`config.mk`:
```
export PLATFORM = asap7
export DESIGN_NAME = im_boot_loader_flat
export DESIGN_NICKNAME = d
export VERILOG_FILES = /design/src/rtl/im_boot_loader_if.sv /design/src/rtl/im_boot_loader.sv /design/src/flat_wrapper.sv
export SDC_FILE = /design/constraint.sdc
export NUM_CORES = 1
export LEC_CHECK = 0
export BUFFER_PORTS_ARGS = -buffer_cell BUFx2_ASAP7_75t_R
export CELL_PAD_IN_SITES_DETAIL_PLACEMENT = 2
export CELL_PAD_IN_SITES_GLOBAL_PLACEMENT = 2
export CORE_MARGIN = 1
export CORE_UTILIZATION = 25
export CORNER = BC
export DETAILED_ROUTE_END_ITERATION = 10
export PLACE_DENSITY_LB_ADDON = 0.1
export SETUP_SLACK_MARGIN = 30.0
export SLEW_MARGIN = 30
export SYNTH_ARGS = -nofsm -noshare
export SYNTH_HDL_FRONTEND = slang
export SYNTH_SLANG_ARGS = --single-unit
export TNS_END_PERCENT = 50
```
`constraint.sdc`:
```
# times in ps, capacitances in fF
create_clock -name clk -period 430 [get_ports clk]
set_input_delay 64.5 -clock clk [delete_from_list [all_inputs] [get_ports clk]]
set_output_delay 64.5 -clock clk [all_outputs]
set_load 5 [all_outputs]
```
`src/rtl/im_boot_loader_if.sv`:
```
// Byte-stream ingress and instruction-memory write bus for the boot loader.
// master: stream source / memory side; slave: the loader itself.
interface im_boot_loader_if #(
    parameter int ADDR_W = 8
);
    logic [7:0]        in_data;
    logic              in_valid;
    logic              in_ready;
    logic              im_we;
    logic [ADDR_W-1:0] im_addr;
    logic [31:0]       im_wdata;

    modport master (
        output in_data,
        output in_valid,
        input  in_ready,
        input  im_we,
        input  im_addr,
        input  im_wdata
    );

    modport slave (
        input  in_data,
        input  in_valid,
        output in_ready,
        output im_we,
        output im_addr,
        output im_wdata
    );
endinterface

```
`src/rtl/im_boot_loader.sv`:
```
// Boot loader: parses A5/LEN/payload/CSUM frames, writes big-endian words
// to instruction memory and raises cpu_run once a verified image is loaded.
// Ports: clk, rst (async active-low), bus (stream in + IM write port),
// cpu_run, err (sticky), words_loaded.
module im_boot_loader #(
    parameter int ADDR_W         = 8,
    parameter int TIMEOUT_CYCLES = 1000
) (
    input  logic              clk,
    input  logic              rst,
    im_boot_loader_if.slave   bus,
    output logic              cpu_run,
    output logic              err,
    output logic [ADDR_W:0]   words_loaded
);
    localparam int TW = $clog2(TIMEOUT_CYCLES + 1);

    typedef enum logic [2:0] {
        IDLE,
        LEN_H,
        LEN_L,
        DATA,
        WRITE,
        CSUM,
        DONE
    } state_t;

    state_t        state;
    state_t        state_n;
    logic [7:0]    len_h;
    logic [15:0]   len;
    logic [31:0]   sr;
    logic [7:0]    acc;
    logic [1:0]    byte_cnt;
    logic [TW-1:0] idle_cnt;

    logic          xfer;
    logic          hdr;
    logic          err_set;
    logic          cnt_st;
    logic          to_hit;
    logic [15:0]   n_full;

    assign xfer   = bus.in_valid & bus.in_ready;
    assign n_full = {len_h, bus.in_data};

    always_comb begin
        state_n = state;
        hdr     = 1'b0;
        err_set = 1'b0;
        cnt_st  = (state == LEN_H) || (state == LEN_L) ||
                  (state == DATA)  || (state == CSUM);
        to_hit  = cnt_st && !xfer &&
                  (idle_cnt == TW'(TIMEOUT_CYCLES - 1));
        case (state)
            IDLE: begin
                if (xfer && bus.in_data == 8'hA5) begin
                    hdr     = 1'b1;
                    state_n = LEN_H;
                end
            end
            LEN_H: begin
                if (xfer) state_n = LEN_L;
            end
            LEN_L: begin
                if (xfer) begin
                    if (32'(n_full) > (32'd1 << ADDR_W)) begin
                        err_set = 1'b1;
                        state_n = IDLE;
                    end else if (n_full == 16'd0) begin
                        state_n = CSUM;
                    end else begin
                        state_n = DATA;
                    end
                end
            end
            DATA: begin
                if (xfer && byte_cnt == 2'd3) state_n = WRITE;
            end
            WRITE: begin
                if (32'(words_loaded) + 32'd1 == 32'(len))
                    state_n = CSUM;
                else
                    state_n = DATA;
            end
            CSUM: begin
                if (xfer) begin
                    if (bus.in_data == acc) begin
                        state_n = DONE;
                    end else begin
                        err_set = 1'b1;
                        state_n = IDLE;
                    end
                end
            end
            DONE: begin
                if (xfer && bus.in_data == 8'hA5) begin
                    hdr     = 1'b1;
                    state_n = LEN_H;
                end
            end
            default: state_n = IDLE;
        endcase
        if (to_hit) begin
            err_set = 1'b1;
            state_n = IDLE;
        end
    end

    always_ff @(posedge clk or negedge rst) begin
        if (!rst) state <= IDLE;
        else      state <= state_n;
    end

    // Handshake/status outputs are registered from the next state so
    // they are clean flops that reset to 0.
    always_ff @(posedge clk or negedge rst) begin
        if (!rst) begin
            bus.in_ready <= 1'b0;
            bus.im_we    <= 1'b0;
            cpu_run      <= 1'b0;
        end else begin
            bus.in_ready <= (state_n != WRITE);
            bus.im_we    <= (state_n == WRITE);
            cpu_run      <= (state_n == DONE);
        end
    end

    always_ff @(posedge clk or negedge rst) begin
        if (!rst) begin
            err          <= 1'b0;
            words_loaded <= '0;
            bus.im_addr  <= '0;
            bus.im_wdata <= '0;
            len_h        <= '0;
            len          <= '0;
            sr           <= '0;
            acc          <= '0;
            byte_cnt     <= '0;
            idle_cnt     <= '0;
        end else begin
            if (hdr) begin
                err          <= 1'b0;
                words_loaded <= '0;
                acc          <= '0;
                byte_cnt     <= '0;
            end else if (err_set) begin
                err <= 1'b1;
            end

            if (state == LEN_H && xfer) len_h <= bus.in_data;
            if (state == LEN_L && xfer) len   <= n_full;

            if (state == DATA && xfer) begin
                sr       <= {sr[23:0], bus.in_data};
                acc      <= acc ^ bus.in_data;
                byte_cnt <= byte_cnt + 2'd1;
                // Latch address/word on the 4th byte so they are valid
                // during WRITE and hold until the next word.
                if (byte_cnt == 2'd3) begin
                    bus.im_addr  <= words_loaded[ADDR_W-1:0];
                    bus.im_wdata <= {sr[23:0], bus.in_data};
                end
            end

            if (state == WRITE) words_loaded <= words_loaded + 1'b1;

            // WRITE cycles neither count nor clear the idle timer.
            if (state != WRITE) begin
                if (!cnt_st || xfer || to_hit) idle_cnt <= '0;
                else                           idle_cnt <= idle_cnt + 1'b1;
            end
        end
    end
endmodule

```
`src/flat_wrapper.sv`:
```
// flat-port wrapper written by rule: the top's interface ports become plain ports
module im_boot_loader_flat 
#(
    parameter int ADDR_W         = 8,
    parameter int TIMEOUT_CYCLES = 1000
)
  (clk, rst, cpu_run, err, words_loaded, bus_in_data, bus_in_valid, bus_in_ready, bus_im_we, bus_im_addr, bus_im_wdata);
  im_boot_loader_if #(.ADDR_W(ADDR_W)) bus_i ();
  input  logic clk;
  input  logic rst;
  output logic cpu_run;
  output logic err;
  output logic [ADDR_W:0] words_loaded;
  input wire logic [$bits(bus_i.in_data)-1:0] bus_in_data;
  input wire logic [$bits(bus_i.in_valid)-1:0] bus_in_valid;
  output wire logic [$bits(bus_i.in_ready)-1:0] bus_in_ready;
  output wire logic [$bits(bus_i.im_we)-1:0] bus_im_we;
  output wire logic [$bits(bus_i.im_addr)-1:0] bus_im_addr;
  output wire logic [$bits(bus_i.im_wdata)-1:0] bus_im_wdata;
  assign bus_i.in_data = bus_in_data;
  assign bus_i.in_valid = bus_in_valid;
  assign bus_in_ready = bus_i.in_ready;
  assign bus_im_we = bus_i.im_we;
  assign bus_im_addr = bus_i.im_addr;
  assign bus_im_wdata = bus_i.im_wdata;
  im_boot_loader #(.ADDR_W(ADDR_W), .TIMEOUT_CYCLES(TIMEOUT_CYCLES)) u_core (.clk(clk), .rst(rst), .bus(bus_i), .cpu_run(cpu_run), .err(err), .words_loaded(words_loaded));
endmodule
```
## Word level (Yosys, flattened, before mapping)

Cells that the tools add are included.

- Add/sub/neg operators: 4
- Magnitude comparators: 1
- Equal/unequal tests: 15
- Mux-type cells: 28
- Bitwise operators: 2
- Reductions and logical operators: 21

Operator list:

| operator | number |
|---|---|
| equality test 32 x 16 -> 1 bit | 1 |
| 2-to-1 mux 3 bit | 10 |
| 2-to-1 mux 9 bit | 2 |
| one-hot mux 3 bit (6 select lines) | 1 |
| greater-than comparator 16 x 9 -> 1 bit, second input constant | 1 |
| zero test 16 bit | 1 |
| 2-to-1 mux 8 bit | 2 |
| equality test 3 bit, second input constant | 5 |
| adder 10 x 1 -> 10 bit, second input constant | 1 |
| adder 9 x 1 -> 10 bit, second input constant | 1 |
| equality test 10 bit, second input constant | 1 |
| 2-to-1 mux 10 bit | 1 |
| adder 9 x 1 -> 9 bit, second input constant | 1 |
| 2-to-1 mux 1 bit | 9 |
| equality test 8 bit | 1 |
| equality test 8 bit, second input constant | 1 |
| XOR 8 bit | 1 |
| logical AND 1 bit | 7 |
| equality test 3 x 2 -> 1 bit, second input constant | 2 |
| inequality test 3 bit, second input constant | 2 |
| nonzero test 2 bit | 3 |
| logical OR 1 bit | 5 |
| 2-to-1 mux 2 bit | 2 |
| equality test 3 x 1 -> 1 bit, second input constant | 1 |
| other kinds (8) | 9 |

- Register bits after elaboration: 124
- Output and inout bits: 53

## Depth between registers and ports, before layout

Gate-level depths: netlist of run 1.

- Word-level depth: 9
- Mapped depth: 11
- Mapped depth without buffers: 8

## Least setup slack after synthesis of run 1

No wires, ideal clock.

- Path kind: input port to flip-flop
- Start point: in bus_in_data[6]
- End point: reg u_core.state[0]
- Setup time: 14.8 ps
- Data arrival time: 232.0 ps
- Data required time: 415.2 ps
- Path slack: 183.1 ps
- Stages on the path: 7
- Path through: BUFx2 OR4x1 OR5x1 OR3x2 AND2x4 OA211x2 NOR2x1

- Cells in the longest elaborated chain, start to end: 5
- Elaborated cells on any way between the ends: 8
- Classes of those cells: order compare: 1; eq/ne: 1; mux: 5; reduce/logical: 1

RTL lines:

| what | RTL line | RTL |
|---|---|---|
| start: declaration | flat_wrapper.sv:14 | `input wire logic [$bits(bus_i.in_data)-1:0] bus_in_data;` |
| greater-than comparator 16 x 9 -> 1 bit / equality test 8 bit (equally long branches) | im_boot_loader.sv:67, im_boot_loader.sv:57, im_boot_loader.sv:97 |  |
| 2-to-1 mux 3 bit / logical AND 1 bit (equally long branches) | im_boot_loader.sv:67, im_boot_loader.sv:57, im_boot_loader.sv:97 |  |
| 2-to-1 mux 3 bit, on equally long branches | im_boot_loader.sv:66, im_boot_loader.sv:57, im_boot_loader.sv:97 |  |
| one-hot mux 3 bit (6 select lines) * | im_boot_loader.sv:55 | `case (state)` |
| 2-to-1 mux 3 bit * | im_boot_loader.sv:104 | `if (to_hit) begin` |
| named net u_core.state_n[0] | im_boot_loader.sv:29 | `state_t state_n;` |
| end signal: assignment | im_boot_loader.sv:112 | `else state <= state_n;` |
| end: declaration | im_boot_loader.sv:28 | `state_t state;` |

Mark *: on every way through the listed nets, which the timed path passes. The rest lies on a longest branch.
A chain may end at the register's enable or synchronous reset.

## Worst setup path in the final report of run 1

- Start point: reg u_core.state[1]
- End point: reg u_core.bus.im_wdata[9] (netlist name)

- Cells in the longest elaborated chain, start to end: 3

RTL lines:

| what | RTL line | RTL |
|---|---|---|
| equality test 3 x 2 -> 1 bit | im_boot_loader.sv:154 | `if (state == DATA && xfer) begin` |
| logical AND 1 bit | im_boot_loader.sv:154 |  |
| AND reduction 2 bit (no line) | - |  |

Every way passes these cells.

==> impl_metrics.json, run 1 <==
{
  "postSynth.asyncResetShare_pct": 100,
  "rsz0062_at_grt": "false",
  "yosys_warnings": 1,
  "die-height_um": 21.1,
  "critical_path.cell_chain": "INVx3, AND4x1, BUFx3, AND2x4, NAND2x2, INVx2, BUFx3, NAND2x1, OA21x2",
  "syn_avg_cell_area_um2": 0.150,
  "cts_tree": "done",
  "area_of_the_mapped_netlist_um2": 90.8,
  "power.combinational.fraction_pct": 7.2,
  "wl_m2_um": 937,
  "worst_skew_pair.late_latency_ps": 64,
  "power.share.sequential_pct": 36.4,
  "grt_util_overall_pct": 6.14,
  "post_cts_setup_driven_buffer_insertion_count": 0,
  "cts.sink_count": 124,
  "synth_cells": 607,
  "antennaDiodeCount": 0,
  "die_width_um": 21.1,
  "synth_seq_area_share_pct": 51.8,
  "whs_path_depth": 2,
  "slew_violations": 0,
  "timing.slew.headroom_pct": 42.8,
  "setup_viol": 0,
  "dr_wl_m4_um": 99,
  "drt_pre_antenna_iters": 3,
  "total_leakage_power_nw": 58.5,
  "design.core.area_um2": 359,
  "worst-path-max-fanout": 26,
  "timing.critical_path.required_ps": 478,
  "wirelength_mm": 2.12,
  "via_per_inst": 6.25,
  "final.setup.tns_ps": 0,
  "synth_unique_cells": 32,
  "start_point_of_the_worst_min_delay_path": "bus_in_data[1]",
  "power_per_cell_area_nw_per_um2": 7830,
  "tightest_slew_ps": 183,
  "worstSetupEndpointType": "register",
  "synth.ff_latch_count": 124,
  "sequential_area_um2": 47.0,
  "critPathLaunch": "u_core.state[1]$_DFF_PN0_",
  "h-tree-depth": 4,
  "m3_length_mm": 1.04,
  "swShare_pct": 30.4,
  "timing.reg2reg.worst_path_depth": 9,
  "post_cts_hold_buffer_count": 0,
  "grt_pass1_vias": 5843,
  "initial_utilization_pct": 25.3,
  "wl_cell_um": 2.28,
  "cts_made_buffers": 17,
  "buffer_ports.inserted": 63,
  "cpLargestDelayFamily": "buffers and inverters",
  "route.top_layer_used": "M5",
  "worstSetupStartpointType": "register",
  "top_level_ports": 64,
  "timing.critical_path.arrival_ps": 380,
  "route.detailed.drc": 0,
  "power.clock.fraction_pct": 56.3,
  "min_to": "u_core.sr[1]$_DFFE_PN0P_",
  "dominantRegCellSynth": "DFFASRHQNx1",
  "regToRegSetupSlack_ps": 98,
  "grt_first_pass_wirelength_mm": 3.29,
  "post_cts.resized_instances": 0,
  "min-delay-path-class": "in -> reg",
  "num_vias": 5835,
  "place_congestion": 0.514,
  "crit_slowest_cell": "DFFASRHQNx1",
  "cts.path.max_buffers": 2,
  "rr_endpoint": "u_core.bus.im_wdata[9]$_DFFE_PN0P_",
  "p_int_mw": 0.588,
  "rows": 70,
  "n_fill_cell": 1921,
  "cts_root_buf": "BUFx4",
  "report.final.hold_viol_count": 0,
  "drive_above_1_share_pct": 27.4,
  "path_class": "reg -> reg",
  "skew_ps": 3.96,
  "area_occupied_by_multi_input_gates_um2": 37.4,
  "number_of_buffers_and_inverters_on_the_critical_path": 4,
  "period_share_pct": 77.3,
  "grt_start_max_net_pins": 69,
  "grt_overflow_total": 0,
  "critical_path.max_stage_delay_ps": 68,
  "fmaxAchievable_mhz": 3010,
  "dpl.hpwl_mm": 1.52,
  "final_core_util_pct": 30.0,
  "clk_transition_reported_paths_ps": 14,
  "fp.dieArea_um2": 443,
  "final.min_clock_period_ps": 332,
  "irDropWorstVdd_mv": 2.71,
  "area_growth_syn_to_layout_pct": 18.7,
  "crit_path_frequent_cell": "BUFx3",
  "power_switching_mw": 0.256,
  "cap_viol_max_count": 0,
  "launching_point_of_the_worst_reg2reg_path": "u_core.state[1]$_DFF_PN0_",
  "status": "finished clean",
  "finalNetCount": 791,
  "drt_iter0_drc": 80,
  "antenna_left": 0
}
[layer usage]
metal | track usage, % | vias to the layer above
M3 | 12.1 | 159
M4 | 1.83 | 53
M7 | 0 | -
M1 | - | 2211
M2 | 14.4 | 3412
M5 | 1.69 | 0
M6 | 0 | 0
[kinds of logic after synthesis]
family,count (synthesis),share of synthesized area (%)
buf+inv,110,7.00
flops,124,51.8
simple gates,201,20.2
other cells,1,0.0482
xor+xnor,28,4.96
compound gates,143,16.0
[worst max-delay path by stage]
stage | endpoint | cells past startpoint
after floorplan | u_core.state[0]$_DFF_PN0_ | 7
after global placement | u_core.bus.im_wdata[9]$_DFFE_PN0P_ | 9
after detailed placement | u_core.bus.im_wdata[25]$_DFFE_PN0P_ | 9
after CTS | u_core.bus.im_wdata[25]$_DFFE_PN0P_ | 9
after global routing | u_core.bus.im_wdata[9]$_DFFE_PN0P_ | 9
final | u_core.bus.im_wdata[9]$_DFFE_PN0P_ | 9
[per-stage QoR]
stage               instance area (um2)  hold WS (ps)  power (mW)  std cells  setup slack, ps
floorplan                          96.2          37.3       0.359        730              183
global placement                    102          38.8       0.375        901              108
detailed placement                  102          38.9       0.376        901              102
CTS                                 108          25.4       0.856        933             99.8
global route                        108          24.3       0.874        933             78.8
finish                              108          27.7       0.844        933             97.7
[final cells by class]
class / instances / share of cell area (%)
Clock buffer: 19 / 3.45
Clock inverter: 13 / 1.58
Inverter: 70 / 2.89
Multi-Input combinational cell: 372 / 34.7
Sequential cell: 124 / 43.6
Tap cell: 140 / 3.79
Tie cell: 124 / 5.03
Timing Repair Buffer: 71 / 4.98
[synthesized netlist by cell type (3+ instances only)]
cell type	number	area share, %
OR2x2	11	1.1
XNOR2x2	15	2.7
OR5x1	5	0.64
NAND2x1	56	5.4
AOI21x1	24	3.1
AND4x1	9	1.0
BUFx2	30	2.4
AND3x1	51	4.9
AO21x1	53	5.1
AND2x2	19	1.8
OA21x2	48	5.4
BUFx3	7	0.67
XOR2x2	12	2.1
NOR2x1	24	2.3
OAI21x1	14	1.8
OR3x1	10	0.96
INVx1	67	3.2
AND5x1	5	0.64
OR4x1	6	0.67
DFFASRHQNx1	124	52
BUFx6f	3	0.48
[placed cells by master, fill, tap and decap left out, drive strengths merged, types with 6 or more instances in the layout]
| cell | instances |
|---|---|
| BUF | 90 |
| NAND2 | 58 |
| NOR2 | 24 |
| XOR2 | 12 |
| AO21 | 53 |
| OR2 | 11 |
| OR3 | 11 |
| AND4 | 9 |
| OAI21 | 14 |
| AOI21 | 24 |
| AND2 | 21 |
| AND3 | 51 |
| DFFASRHQN | 124 |
| OR4 | 6 |
| OA21 | 48 |
| XNOR2 | 16 |
| TIEHI | 124 |
| INV | 81 |
[power groups by stage]
stage / combinational, mW / sequential (mW) / clock (mW)
after detailed placement: 0.0612 / 0.315 / 0
after global routing: 0.0652 / 0.308 / 0.501
final: 0.0610 / 0.307 / 0.476
after CTS: 0.0615 / 0.308 / 0.487
after floorplan: 0.0463 / 0.313 / 0
after global placement: 0.0608 / 0.315 / 0
[flip-flops by register name (all words and copies together) (netlist names)]
signal	cells
u_core.err	1
u_core.acc	8
u_core.idle_cnt	10
u_core.words_loaded	9
u_core.bus.im_addr	8
u_core.sr	24
u_core.len_h	8
u_core.cpu_run	1
u_core.bus.im_wdata	32
u_core.bus.im_we	1
u_core.len	16
u_core.byte_cnt	2
u_core.state	3
u_core.bus.in_ready	1
Note: power is estimated with default switching activity, not from simulation.
==> inputs of run 2 (changes only) <==
==> constraint.sdc (replaced) <==
# times in ps, capacitances in fF
create_clock -name clk -period 320 [get_ports clk]
set_input_delay 48 -clock clk [delete_from_list [all_inputs] [get_ports clk]]
set_output_delay 48 -clock clk [all_outputs]
set_load 5 [all_outputs]
==> run 2 against run 1 <==
Against the previous run: die area did not move; core utilization rose by 0.28 points; sequential power rose by 35%; critical path type unchanged; count of clock-buffer cells in the layout did not move; first-iteration DRC count rose by 23%.
==> impl_metrics.json, run 2 (synthesis results as in run 1) <==
{
  "grt_first_pass_wirelength_mm": 3.36,
  "p_total_mw": 1.15,
  "place_inst": 903,
  "m3_length_mm": 1.04,
  "period_share_pct": 88.2,
  "timing.critical_path.arrival_ps": 331,
  "instance_area_after_placement_um2": 103,
  "irDropWorstVdd_mv": 3.58,
  "post_cts_hold_buffer_count": 0,
  "crit_path_frequent_cell": "BUFx6f",
  "regToRegSetupSlack_ps": 38,
  "skew_ps": 4.57,
  "wirelength_mm": 2.17,
  "final_cells": 942,
  "total_leakage_power_nw": 60.3,
  "drive_above_1_share_pct": 28.3,
  "via_per_inst": 6.35,
  "cts_made_buffers": 17,
  "power_per_cell_area_nw_per_um2": 10600,
  "design.core.area_um2": 359,
  "critical_path.max_stage_delay_ps": 42,
  "rsz0062_at_grt": "false",
  "timing.critical_path.required_ps": 368,
  "critical_path.cell_chain": "BUFx6f, INVx3, AND4x1, AND2x4, NAND2x2, INVx2, BUFx6f, NAND2x1, OA21x2",
  "die_width_um": 21.1,
  "area_growth_syn_to_layout_pct": 19.9,
  "wl_m2_um": 983,
  "grt_pass1_vias": 5954,
  "worst-path-max-fanout": 48,
  "num_vias": 5985,
  "dpl.hpwl_mm": 1.55,
  "antennaDiodeCount": 0,
  "h-tree-depth": 4,
  "reg_top3": "u_core.bus.im_wdata (32), u_core.sr (24), u_core.len (16)",
  "cts.path.max_buffers": 2,
  "timing.slew.headroom_pct": 42.9,
  "cts.sink_count": 124,
  "die-height_um": 21.1,
  "drt_pre_antenna_iters": 3,
  "rows": 70,
  "cts_tree": "done",
  "design_area_um2": 109,
  "status": "finished clean",
  "number_of_buffers_and_inverters_on_the_critical_path": 4,
  "initial_utilization_pct": 25.3,
  "route.detailed.drc": 0,
  "wl_cell_um": 2.31,
  "path_class": "reg -> reg",
  "worst_skew_pair.late_latency_ps": 64,
  "drt_iter0_drc": 98,
  "finalNetCount": 800,
  "min-delay-path-class": "in -> async",
  "cap_viol_max_count": 0,
  "largest_reg_flops": 32,
  "tightest_slew_ps": 183,
  "setup_viol": 0,
  "buffer_ports.inserted": 63,
  "most_used_cells_in_the_layout_excluding_fill_and_tap_cells": "DFFASRHQNx1 (124), TIEHIx1 (124), INVx1 (66), BUFx2 (62), NAND2x1 (56)",
  "final.min_clock_period_ps": 282,
  "grt_start_max_net_pins": 49,
  "worstSetupStartpointType": "register",
  "final_core_util_pct": 30.3,
  "cpLargestDelayFamily": "simple AND/OR/NAND/NOR gates",
  "cts_root_buf": "BUFx4",
  "worstSetupEndpointType": "register",
  "final.setup.tns_ps": 0,
  "report.final.hold_viol_count": 0,
  "crit_slowest_cell": "DFFASRHQNx1",
  "place_congestion": 0.528,
  "clk_transition_reported_paths_ps": 12,
  "fmaxAchievable_mhz": 3540,
  "slew_violations": 0,
  "grt_overflow_total": 0,
  "antenna_left": 0,
  "fp.dieArea_um2": 443,
  "top_level_ports": 64,
  "n_fill_cell": 1922,
  "largest_register": "u_core.bus.im_wdata",
  "dr_wl_m4_um": 100,
  "grt_util_overall_pct": 6.23
}
==> run 2: cell count changes in the layout (fill, tap and decap cells not counted) <==
cell | previous run | this run
CKINVDCx5p33 | 1 | 2
INVx3 | 3 | 2
INVx1 | 67 | 66
BUFx3 | 8 | 15
INVx5 | 7 | 6
CKINVDCx6p67 | 1 | 0
BUFx6f | 1 | 3
BUFx8 | 2 | 0
BUFx12 | 0 | 2
INVx2 | 2 | 3
INVx4 | 2 | 4
==> run 2: where the power goes <==
group          total, mW  internal (mW)  switching (mW)  leakage (nW)
clock              0.654          0.366           0.289          4.65
combinational     0.0825         0.0334          0.0490          41.8
sequential         0.414          0.404          0.0104          13.8
==> run 2: repair_timing <==
| action | in CTS | in global routing |
|---|---|---|
| resized for setup | 0 | 1 |
| setup buffers | 0 | 7 |
| setup endpoints to repair | 0 | 20 |
==> run 2: routing by layer <==
metal  GRT usage, %  vias up
M1                -     2231
M2             14.9     3530
M3             12.1      166
M4             1.85       56
M5             1.68        2
M6                0        0
M7                0        -
==> run 2: stage by stage <==
step | worst slack (ps) | hold slack (ps)
2_1_floorplan | 83.3 | 31.1
3_3_place_gp | 58.9 | 38.8
3_5_place_dp | 51.6 | 38.9
4_1_cts | 49.0 | 4.32
5_1_grt | 30.3 | 5.68
6_report | 37.7 | 2.01
==> run 2: worst paths after layout <==
path                       cells past startpoint                                   to                        from
min reg2reg                                    1           u_core.len[10]$_DFFE_PN0P_  u_core.len[10]$_DFFE_PN0P_
max in group asynchronous                      2    u_core.bus.im_addr[3]$_DFFE_PN0P_                         rst
max reg2reg                                    9  u_core.bus.im_wdata[11]$_DFFE_PN0P_   u_core.state[1]$_DFF_PN0_
min                                            1            u_core.len[3]$_DFFE_PN0P_                         rst
min in group clk                               2          u_core.len_h[3]$_DFFE_PN0P_              bus_in_data[3]
max                                            9  u_core.bus.im_wdata[11]$_DFFE_PN0P_   u_core.state[1]$_DFF_PN0_
==> run 2: worst reg2reg max path: stages (launching register included) <==
cell	delay [ps]
DFFASRHQNx1	42
BUFx6f	17
INVx3	10
AND4x1	16
AND2x4	28
NAND2x2	31
INVx2	13
BUFx6f	17
NAND2x1	74
OA21x2	19
==> run 2: final cells by class <==
class                   count  area (um2)  area share, %
flip-flops and latches    124        47.0           43.2
tie cells                 124        5.42           4.99
well taps                 140        4.08           3.75
multi-input cells         372        37.4           34.3
clock inverters            13        1.68           1.54
inverters                  70        3.13           2.88
repair buffers             80        6.27           5.76
clock buffers              19        3.83           3.52
